File: src/rtl/ps2_key_pkg.sv
// Shared constants and FSM encoding for the PS/2 key sequencer.
package ps2_key_pkg;
   localparam logic [7:0] PS2_EXT     = 8'hE0;
   localparam logic [7:0] PS2_BRK     = 8'hF0;
   localparam int         NUM_WATCHED = 3;

   typedef enum logic [1:0] {
      ST_IDLE = 2'd0,
      ST_RD   = 2'd1,
      ST_CAP  = 2'd2
   } seq_state_t;
endpackage

File: src/rtl/key_repeat_unit.sv
// Held bit and move-pulse generator for one watched key.
// Optional auto-repeat counter under `AUTOREPEAT_EN.
module key_repeat_unit #(
   parameter int REPEAT_DELAY  = 6250000,
   parameter int REPEAT_PERIOD = 2500000
) (
   input  logic clk,
   input  logic rst,
   input  logic match_make,
   input  logic match_brk,
   output logic held,
   output logic pulse
);

   logic r_held;
   logic r_pulse;
   logic w_press;

   assign w_press = match_make & ~r_held;
   assign held    = r_held;
   assign pulse   = r_pulse;

`ifdef AUTOREPEAT_EN
   localparam int MAXR = (REPEAT_DELAY > REPEAT_PERIOD) ? REPEAT_DELAY : REPEAT_PERIOD;
   localparam int CW   = $clog2(MAXR + 1);
   localparam logic [CW-1:0] DLY_M1 = CW'(REPEAT_DELAY - 1);
   localparam logic [CW-1:0] PER_M1 = CW'(REPEAT_PERIOD - 1);

   logic [CW-1:0] r_cnt;
   logic          r_first;
   logic          w_tick;

   assign w_tick = r_held & (r_cnt == (r_first ? DLY_M1 : PER_M1));

   always_ff @(posedge clk or negedge rst) begin
      if (!rst) begin
         r_held  <= 1'b0;
         r_pulse <= 1'b0;
         r_cnt   <= '0;
         r_first <= 1'b0;
      end else begin
         // a break landing on a repeat tick suppresses that tick
         r_pulse <= w_press | (w_tick & ~match_brk);
         if (match_brk)
            r_held <= 1'b0;
         else if (match_make)
            r_held <= 1'b1;
         if (w_press | match_brk | w_tick)
            r_cnt <= '0;
         else if (r_held)
            r_cnt <= r_cnt + 1'b1;
         if (w_press)
            r_first <= 1'b1;
         else if (w_tick)
            r_first <= 1'b0;
      end
   end
`else
   logic w_unused_cfg;
   assign w_unused_cfg = ^{REPEAT_DELAY, REPEAT_PERIOD};

   always_ff @(posedge clk or negedge rst) begin
      if (!rst) begin
         r_held  <= 1'b0;
         r_pulse <= 1'b0;
      end else begin
         r_pulse <= w_press;
         if (match_brk)
            r_held <= 1'b0;
         else if (match_make)
            r_held <= 1'b1;
      end
   end
`endif

endmodule

File: src/rtl/ps2_key_sequencer.sv
// Drains the PS/2 receive FIFO and decodes set-2 scan codes (E0/F0 prefixes)
// into key events plus held/pulse state for three watched keys. Macro: AUTOREPEAT_EN.
module ps2_key_sequencer
   import ps2_key_pkg::*;
#(
   parameter logic [7:0] KEY0           = 8'h34,
   parameter logic [7:0] KEY1           = 8'h36,
   parameter logic [7:0] KEY2           = 8'h32,
   parameter int         PREFIX_TIMEOUT = 2500000,
   parameter int         REPEAT_DELAY   = 6250000,
   parameter int         REPEAT_PERIOD  = 2500000
) (
   input  logic       clk,
   input  logic       rst,
   input  logic       fifo_empty,
   input  logic [7:0] fifo_data,
   output logic       fifo_rd,
   output logic       key_valid,
   output logic [7:0] key_code,
   output logic       key_ext,
   output logic       key_make,
   output logic [2:0] key_held,
   output logic [2:0] key_pulse
);

   localparam int PTW = $clog2(PREFIX_TIMEOUT + 1);
   localparam logic [PTW-1:0] PTO_M1 = PTW'(PREFIX_TIMEOUT - 1);
   localparam logic [NUM_WATCHED*8-1:0] KEYS = {KEY2, KEY1, KEY0};

   seq_state_t r_state;
   seq_state_t w_state_nxt;
   logic       w_fifo_rd;
   logic       w_cap;

   logic           r_ext;
   logic           r_brk;
   logic [PTW-1:0] r_pto_cnt;
   logic           r_key_valid;
   logic [7:0]     r_key_code;
   logic           r_key_ext;
   logic           r_key_make;

   logic                   w_byte_event;
   logic                   w_plain;
   logic [NUM_WATCHED-1:0] w_hit;

   always_ff @(posedge clk or negedge rst) begin
      if (!rst)
         r_state <= ST_IDLE;
      else
         r_state <= w_state_nxt;
   end

   always_comb begin
      w_state_nxt = r_state;
      w_fifo_rd   = 1'b0;
      w_cap       = 1'b0;
      case (r_state)
         ST_IDLE: if (!fifo_empty) w_state_nxt = ST_RD;
         ST_RD: begin
            w_fifo_rd   = 1'b1;
            w_state_nxt = ST_CAP;
         end
         ST_CAP: begin
            w_cap       = 1'b1;
            w_state_nxt = ST_IDLE;
         end
         default: w_state_nxt = ST_IDLE;
      endcase
   end

   assign fifo_rd = w_fifo_rd;

   assign w_byte_event = w_cap & (fifo_data != PS2_EXT) & (fifo_data != PS2_BRK);
   assign w_plain      = w_byte_event & ~r_ext;

   always_ff @(posedge clk or negedge rst) begin
      if (!rst) begin
         r_ext       <= 1'b0;
         r_brk       <= 1'b0;
         r_pto_cnt   <= '0;
         r_key_valid <= 1'b0;
         r_key_code  <= 8'h00;
         r_key_ext   <= 1'b0;
         r_key_make  <= 1'b0;
      end else begin
         r_key_valid <= 1'b0;
         if (w_cap) begin
            r_pto_cnt <= '0;
            if (fifo_data == PS2_EXT)
               r_ext <= 1'b1;
            else if (fifo_data == PS2_BRK)
               r_brk <= 1'b1;
            else begin
               r_key_valid <= 1'b1;
               r_key_code  <= fifo_data;
               r_key_ext   <= r_ext;
               r_key_make  <= ~r_brk;
               r_ext       <= 1'b0;
               r_brk       <= 1'b0;
            end
         end else if (r_ext | r_brk) begin
            // a stranded prefix must not taint an unrelated later byte
            if (r_pto_cnt == PTO_M1) begin
               r_ext     <= 1'b0;
               r_brk     <= 1'b0;
               r_pto_cnt <= '0;
            end else begin
               r_pto_cnt <= r_pto_cnt + 1'b1;
            end
         end
      end
   end

   assign key_valid = r_key_valid;
   assign key_code  = r_key_code;
   assign key_ext   = r_key_ext;
   assign key_make  = r_key_make;

   for (genvar gi = 0; gi < NUM_WATCHED; gi++) begin : g_key
      assign w_hit[gi] = w_plain & (fifo_data == KEYS[gi*8 +: 8]);

      key_repeat_unit #(
         .REPEAT_DELAY  (REPEAT_DELAY),
         .REPEAT_PERIOD (REPEAT_PERIOD)
      ) u_key (
         .clk        (clk),
         .rst        (rst),
         .match_make (w_hit[gi] & ~r_brk),
         .match_brk  (w_hit[gi] & r_brk),
         .held       (key_held[gi]),
         .pulse      (key_pulse[gi])
      );
   end

endmodule

File: config.mk
export PLATFORM = asap7
export DESIGN_NAME = ps2_key_sequencer
export DESIGN_NICKNAME = d
export VERILOG_FILES = /design/src/rtl/ps2_key_pkg.sv /design/src/rtl/key_repeat_unit.sv /design/src/rtl/ps2_key_sequencer.sv
export SDC_FILE = /design/constraint.sdc
export NUM_CORES = 1
export LEC_CHECK = 0
export ABC_AREA = 1
export ABC_CLOCK_PERIOD_IN_PS = 370
export BUFFER_PORTS_ARGS = -buffer_cell BUFx3_ASAP7_75t_R
export CORE_AREA = 1.2 1.2 10.5 10.7
export CORNER = WC
export CTS_CLUSTER_DIAMETER = 20
export DETAILED_ROUTE_END_ITERATION = 12
export DIE_AREA = 0 0 11.7 11.9
export GPL_TIMING_DRIVEN = 1
export PLACE_DENSITY = 0.67
export SKIP_CTS_REPAIR_TIMING = 1
export SLEW_MARGIN = 20
export SYNTH_ARGS = -nofsm -noshare
export SYNTH_HDL_FRONTEND = slang
export SYNTH_SLANG_ARGS = --single-unit
File: constraint.sdc
# times in ps, capacitances in fF
create_clock -name clk -period 370 [get_ports clk]
set_clock_uncertainty 5 [all_clocks]
set_input_delay 55.5 -clock clk [delete_from_list [all_inputs] [get_ports clk]]
set_output_delay 55.5 -clock clk [all_outputs]
set_load 1 [all_outputs]
==> impl_metrics.ini, run 1 <==
[routing]
vias = 2682
ant_nets = 0
drtPass1Iterations = 2
initialDrtViolationCount = 78
wirelength_um = 701
drc_errors = 0
wire_per_inst_um = 1.45
viasPerCell = 5.55

[final_layout]
final_nets = 425
diodes = 0
final_layout_size_suffix_gt1_share_pct = 32.8
syn_to_final_growth_pct = 31.1

[timing]
finalMaxSlewViolations = 0
slew_headroom_pct = 37.2
rsz0062_at_grt = yes
period_share_pct = 104
setup_viol = 12
fmax_mhz = 2600
layout_setup_ws_ps = -15.2
setup_tns_ps = -78.3
finalCriticalPeriod_ps = 385
final_hold_viol_count = 0
worst_pin_slew_ps = 201

[logic_synthesis]
yosys.cell_types.count = 21
synth_comb_area_leader = simple AND/OR/NAND/NOR gates
synthAdderAreaFrac_pct = 0
synth_area_um2 = 37.9
yosysMostFrequentCell = INVx1
ys_ff_latch = 43
yosysTopAreaCell = DFFASRHQNx1
synthXorXnorAreaFrac_pct = 0.846
yosysTopAreaCellShare_pct = 43.0
synth.area.top_cells = DFFASRHQNx1, NAND2x1, NOR2x1, INVx1, OAI21x1
synthSimpleGateAreaFrac_pct = 34.7
ys_seq_area_share_pct = 43.0
syn_area_per_cell_um2 = 0.130
synth_commonest_cells = INVx1, DFFASRHQNx1, NAND2x1
synth_compound_area_share_pct = 12.7
synthArstFlopShare_pct = 100
syn_inst = 291
yosys_warnings = 1
synthFlopType = DFFASRHQNx1

[pwr]
power.switching_mw = 0.0837
pwr-share-seq_pct = 41.0
power.share.switching_pct = 35.3
ir_worst_vdd_mv = 1.61
p_int_mw = 0.153
p_leak_nw = 553
p_comb_share_pct = 33.9
p_per_area_nw_per_um2 = 4770
p_clk_share_pct = 25.1

[worst_hold_path]
hold_class = primary input to async pin

[critical_path]
crit_fanout = 4
rrSetupSlack_ps = -15
worstPathRequired_ps = 423
endpoint_kind = register
rr_worst_depth = 8
crit_type = register to register
cp-start-kind = register
crit_arrival_ps = 438

[floorplan]
dieArea_um2 = 139
die_w_um = 11.7
dieHeight_um = 11.9
pin_count = 29
rows = 34
core_area_um2 = 84.8
initial_core_util_pct = 44.7

[run]
drv_cap = 0

[clocking]
cts.sinks = 43
path_clk_slew_ps = 66
clock_path_buffers = 2
cts_buffers = 5
cts_tree = done
clk_latency_ps = 85
root_buffer = BUFx2
cts_htree_levels = 2

[global_route]
grt_pass1_wl_mm = 1.14
grt_pass1_vias = 2608
track_usage_pct = 6.30
grt_max_degree = 44
grt.overflow.total = 0

[status]
status = finished, violations left
violations = setup timing

[placement]
globalplace.congestion = 0.550
dp_slack_ps = -12.7
hpwl_um = 538
io_buffers = 28
==> routing by layer <==
layer  routed length [um]  global-route usage (%)
M7                      0                       0
M6                      0                       0
M5                     21                    1.36
M4                     43                    1.70
M3                    355                    13.4
M2                    280                    14.0
==> layout by cell type, fill, tap and decap left out, drive strengths merged <==
cell,synthesis,routed
AND3,22,22
AND4,2,2
OR3,7,7
BUF,12,92
NOR3,6,6
DFFASRHQN,43,43
AO21,13,13
TIEHI,1,43
NAND2,45,45
NOR2,34,34
INV,53,55
AOI211,2,2
OA21,4,4
OAI21,18,18
NAND3,7,7
XOR2,2,2
AOI21,7,7
AND2,13,13
==> power groups by stage <==
| stage | Clock (mW) | Sequential, mW | Combinational (mW) |
|---|---|---|---|
| after global routing | 0.0630 | 0.0981 | 0.0856 |
| after CTS | 0.0604 | 0.0974 | 0.0765 |
| after detailed placement | 0 | 0.100 | 0.0761 |
| final | 0.0594 | 0.0973 | 0.0804 |
| after global placement | 0 | 0.0995 | 0.0757 |
| after floorplan | 0 | 0.101 | 0.0459 |
==> through the flow <==
stage                     util, %  instances  area [um2]  power, mW  hold WS (ps)
after global routing         58.6        483        49.7      0.247          2.61
after CTS                    55.6        462        47.2      0.234         -24.4
final                        58.6        483        49.7      0.237          9.03
after global placement       54.7        454        46.4      0.175          78.8
after floorplan                 -        333        40.1      0.146          22.3
after detailed placement     54.7        454        46.4      0.176          79.7
==> state kept, by name, summed over array words and instances, names as in the netlist <==
name / cells
r_ext: 1
key_code: 8
key_valid: 1
g_key.u_key.pulse: 3
r_brk: 1
r_state: 2
g_key.u_key.held: 3
r_pto_cnt: 22
key_ext: 1
key_make: 1
==> final timing paths <==
path,startpoint,end
setup / recovery,r_pto_cnt[9]$_DFFE_PN0P_,r_pto_cnt[16]$_DFFE_PN0P_
hold / removal,rst,r_pto_cnt[17]$_DFFE_PN0P_
setup reg to reg,r_pto_cnt[9]$_DFFE_PN0P_,r_pto_cnt[16]$_DFFE_PN0P_
hold reg to reg,key_ext$_DFFE_PN0P_,key_ext$_DFFE_PN0P_
max in group asynchronous,rst,key_code[2]$_DFFE_PN0P_
min in group clk,fifo_data[5],key_code[5]$_DFFE_PN0P_
==> final cells by class <==
type,count,area [um2]
well taps,68,1.98
repair buffers,86,7.06
multi-input cells,182,19.3
clock buffers,6,0.569
flip-flops and latches,43,16.3
tie cells,43,1.88
inverters,53,2.41
clock inverters,2,0.175
fillers,473,35.1
==> logic make-up after synthesis <==
family	after synthesis
and+or+nand+nor	136
DFF	43
AOI/OAI and AO/OA	44
xor gates and xnor gates	2
buffers and inverters	65
other	1
==> critical path: stages (launching register included) <==
cell         delay [ps]
DFFASRHQNx1         120
BUFx3                43
NOR2x1               20
AND2x2               37
AND2x4               30
NAND2x2              17
XOR2x2               54
NAND2x1              14
OAI21x1              18
Power figures use the tool's default switching activity.
==> run 2, diff against run 1 <==
ABC_AREA = unset   (was 1)
PLACE_DENSITY = unset   (was 0.67)
SETUP_SLACK_MARGIN = 50.0   (was unset)
==> impl_metrics.ini, run 2 <==
[final_layout]
largest_reg_flops = 22
final_layout_size_suffix_gt1_share_pct = 41.0
fin_util_pct = 56.0
final_nets = 381
syn_to_final_growth_pct = 40.2
top_register = r_pto_cnt
mostFrequentLayoutCell = BUFx2
diodes = 0
n_fill_cell = 479
layout_common_cells = BUFx2, DFFASRHQNx1, TIEHIx1
final_area_um2 = 47.4

[clocking]
clock_path_buffers = 2
path_clk_slew_ps = 59
cts_buffers = 5
clk_latency_ps = 82
cts_tree = done
root_buffer = BUFx2
cts_htree_levels = 2
cts.sinks = 43

[logic_synthesis]
syn_area_per_cell_um2 = 0.140
yosysTopAreaCellShare_pct = 48.2
synth_commonest_cells = DFFASRHQNx1, INVx1, AND3x1
yosysMostFrequentCell = DFFASRHQNx1
synth_area_um2 = 33.8
yosysTopAreaCell = DFFASRHQNx1
synth.area.top_cells = DFFASRHQNx1, OR4x1, AND3x1, INVx1, AO21x1
yosys.cell_types.count = 27
ys_ff_latch = 43
yosys_warnings = 1
syn_inst = 241
ys_seq_area_share_pct = 48.2
synthFlopType = DFFASRHQNx1
synthArstFlopShare_pct = 100

[floorplan]
dieArea_um2 = 139
dieHeight_um = 11.9
core_area_um2 = 84.8
die_w_um = 11.7
pin_count = 29
rows = 34
initial_core_util_pct = 39.9

[routing]
wirelength_um = 680
drtPass1Iterations = 2
viasPerCell = 5.95
wl_m2_um = 261
route.m3.wl_um = 348
initialDrtViolationCount = 39
vias = 2613
ant_nets = 0
wire_per_inst_um = 1.55
wl_m4_um = 55
drc_errors = 0

[critical_path]
worstPathRequired_ps = 418
crit_fanout = 4
crit_type = register to register
cp-start-kind = register
endpoint_kind = register
crit_arrival_ps = 490

[pwr]
power.total_mw = 0.224
p_per_area_nw_per_um2 = 4730
pwr-share-seq_pct = 40.3
power.switching_mw = 0.0716
p_clk_share_pct = 25.3
ir_worst_vdd_mv = 1.73
p_leak_nw = 569
power.share.switching_pct = 31.9
p_int_mw = 0.152
p_comb_share_pct = 34.4

[placement]
globalplace.congestion = 0.513
io_buffers = 28
hpwl_um = 504
placedInstanceArea_um2 = 43.5

[timing]
setup_viol = 20
worst_pin_slew_ps = 192
rsz0062_at_grt = yes
finalCriticalPeriod_ps = 442
layout_setup_ws_ps = -72.4
finalMaxSlewViolations = 0
setup_tns_ps = -865
fmax_mhz = 2260
final_hold_viol_count = 0
slew_headroom_pct = 39.9
period_share_pct = 120

[global_route]
grt.overflow.total = 0
grt_pass1_wl_mm = 1.10
grt_max_degree = 44
grt_pass1_vias = 2360
track_usage_pct = 6.08

[run]
drv_cap = 0

[worst_hold_path]
hold_class = primary input to register

[status]
status = finished, violations left
violations = setup timing
[run 2: power by group through the flow]
stage	Clock (mW)	Combinational [mW]	Sequential, mW
after detailed placement	0	0.0675	0.0931
after floorplan	0	0.0390	0.0933
after global routing	0.0613	0.0819	0.0911
after CTS	0.0579	0.0677	0.0906
final	0.0569	0.0771	0.0905
after global placement	0	0.0672	0.0929
[run 2: logic make-up (layout without fill, tap and decap cells)]
logic type                count (synthesis)  count (layout)  synth area share, %
and+or+nand+nor                         102             102                 28.9
buffers and inverters                    52             140                 8.36
DFF                                      43              43                 48.2
AOI/OAI and AO/OA                        37              37                 11.6
xor gates and xnor gates                  6               6                 2.84
other                                     1              43                0.129
[run 2: worst max-delay path, cell delays in order (launching register included)]
cell and delay [ps]:
DFFASRHQNx1 103, OR5x1 93, OR2x2 47, OR5x1 81
XOR2x2 56, AND2x2 28
[run 2: path summary, 6_finish.rpt]
path / to / cells past startpoint / from / slack (ps)
max: r_pto_cnt[15]$_DFFE_PN0P_ / 5 / r_pto_cnt[3]$_DFFE_PN0P_ / -72
min: r_state[0]$_DFFE_PN0P_ / 4 / fifo_empty / 7
max reg2reg: r_pto_cnt[15]$_DFFE_PN0P_ / 5 / r_pto_cnt[3]$_DFFE_PN0P_ / -72
min reg2reg: g_key[0].u_key.pulse$_DFF_PN0_ / 1 / g_key[0].u_key.held$_DFFE_PN0P_ / 93
max in group asynchronous: r_pto_cnt[13]$_DFFE_PN0P_ / 2 / rst / 292
min in group asynchronous: r_state[0]$_DFFE_PN0P_ / 2 / rst / 12
[run 2: cell type report]
type / count / area [um2] / area share, %
multi-input combinational: 145 / 16.1 / 34.0
inverter: 35 / 1.57 / 3.32
tap: 68 / 1.98 / 4.18
timing repair buffer: 97 / 8.86 / 18.7
sequential: 43 / 16.3 / 34.4
tie: 43 / 1.88 / 3.97
clock buffer: 8 / 0.714 / 1.51
[run 2: routing by layer]
layer	GRT usage (%)	share of wire, %
M3	12.2	51
M4	1.58	8.1
M2	14.2	38
M5	1.63	2.1
M6	0	0
M7	0	0
[run 2: through the flow]
step	cells	hold slack (ps)	worst slack, ps
CTS	420	-18.4	-76.4
global placement	412	82.5	-61.3
floorplan	283	22.3	-97.4
detailed placement	412	83.0	-66.4
finish	439	6.72	-72.4
global route	439	1.76	-79.6
==> run 3, diff against run 2 <==
CORE_AREA = 1.2 1.2 8.9 12.8   (was 1.2 1.2 10.5 10.7)
DIE_AREA = 0 0 10.1 14   (was 0 0 11.7 11.9)
==> impl_metrics.ini, run 3 (synthesis results as in run 2) <==
[pwr]
p_leak_nw = 570
pwr-share-seq_pct = 40.0
p_int_mw = 0.152
p_comb_share_pct = 34.4
power.share.switching_pct = 32.7
p_clk_share_pct = 25.6
power.total_mw = 0.227
power.switching_mw = 0.0743
p_per_area_nw_per_um2 = 4740
ir_worst_vdd_mv = 1.57

[timing]
layout_setup_ws_ps = -78.1
finalCriticalPeriod_ps = 448
finalMaxSlewViolations = 0
final_hold_viol_count = 0
rsz0062_at_grt = yes
setup_viol = 19
fmax_mhz = 2230
period_share_pct = 121
worst_pin_slew_ps = 196
slew_headroom_pct = 38.7

[floorplan]
core_area_um2 = 86.3
dieArea_um2 = 141
rows = 42
dieHeight_um = 14
die_w_um = 10.1
pin_count = 29
initial_core_util_pct = 39.2

[critical_path]
rrSetupSlack_ps = -78
critical-path-max-stage-delay_ps = 109
worstPathRequired_ps = 446
endpoint_kind = register
cp-start-kind = register
crit_type = register to register
critical_path_depth = 7
crit_family = simple AND/OR/NAND/NOR gates
critPathBufInv = 2
crit_fanout = 4
crit_arrival_ps = 524
crit_chain = OR5x1 -> OR4x1 -> BUFx6f -> BUFx6f -> OR4x1 -> OA21x2 -> AND3x1
crit_path_top_delay_cell = DFFASRHQNx1
rr_worst_depth = 7

[final_layout]
final_layout_size_suffix_gt1_share_pct = 41.2
mostFrequentLayoutCell = BUFx2
n_fill_cell = 478
final_nets = 379
largest_reg_flops = 22
syn_to_final_growth_pct = 41.6
diodes = 0
layout_common_cells = BUFx2, DFFASRHQNx1, TIEHIx1
top_register = r_pto_cnt
regArea_um2 = 16.3
fin_util_pct = 55.5
multi_input_area_um2 = 16.2

[placement]
dp_slack_ps = -88.1
globalplace.congestion = 0.554
io_buffers = 28
hpwl_um = 541

[global_route]
grt_max_degree = 44
grt.overflow.total = 0
track_usage_pct = 6.23
grt_pass1_vias = 2526
grt_pass1_wl_mm = 1.14

[clocking]
root_buffer = BUFx4
cts_buffers = 5
clk_latency_ps = 83
cts_tree = done
path_clk_slew_ps = 39
clock_path_buffers = 2
cts.sinks = 43
cts_htree_levels = 2

[routing]
wire_per_inst_um = 1.62
ant_nets = 0
drc_errors = 0
wirelength_um = 732
drtPass1Iterations = 3
initialDrtViolationCount = 50
viasPerCell = 5.75
vias = 2606

[status]
violations = setup timing
status = finished, violations left

[worst_hold_path]
holdPathStages = 3
hold_class = primary input to register

[run]
drv_cap = 0
## run 3: stage by stage
step                cell area (um2)  std cells  setup TNS [ps]  hold WS, ps
global route                   47.9        453           -1118         9.66
finish                         47.9        453            -965         12.0
global placement               44.2        430           -1041         82.5
detailed placement             44.2        430           -1072         84.9
CTS                            44.9        438           -1155        -9.62
floorplan                      36.8        283            -790         22.3
## run 3: path summary, 6_finish.rpt
check                                                start                        endpoint
setup / recovery                  r_pto_cnt[1]$_DFFE_PN0P_       r_pto_cnt[21]$_DFFE_PN0P_
hold / removal                                fifo_data[6]         key_code[6]$_DFFE_PN0P_
hold reg to reg            g_key[0].u_key.held$_DFFE_PN0P_  g_key[0].u_key.pulse$_DFF_PN0_
min in group asynchronous                              rst         key_code[6]$_DFFE_PN0P_
setup reg to reg                  r_pto_cnt[1]$_DFFE_PN0P_       r_pto_cnt[21]$_DFFE_PN0P_
max in group asynchronous                              rst          r_state[1]$_DFFE_PN0P_
## run 3: power groups by stage
| stage | registers [mW] | logic (mW) | clock network (mW) |
|---|---|---|---|
| floorplan | 0.0933 | 0.0390 | 0 |
| global placement | 0.0931 | 0.0676 | 0 |
| detailed placement | 0.0933 | 0.0676 | 0 |
| CTS | 0.0910 | 0.0680 | 0.0601 |
| global route | 0.0917 | 0.0825 | 0.0637 |
| finish | 0.0910 | 0.0781 | 0.0582 |
## run 3: final cells by class
| cell class | instances | share of cell area (%) |
|---|---|---|
| Timing Repair Buffer | 95 | 18.3 |
| Inverter | 35 | 3.26 |
| Sequential cell | 43 | 34.0 |
| Tap cell | 84 | 5.11 |
| Clock inverter | 2 | 0.304 |
| Tie cell | 43 | 3.92 |
| Multi-Input combinational cell | 145 | 33.9 |
| Clock buffer | 6 | 1.22 |
## run 3: layer usage
layer	GRT usage, %	part of all wire [%]	wire length [um]
M6	0	0	0
M2	12.1	35	258
M4	1.45	5.6	41
M3	13.8	55	402
M5	2.72	4.1	30
M7	0	0	0
## run 3: worst min-delay path, stage by stage
cell	delay [ps]
BUFx3	24
AND3x1	22
AO21x1	26
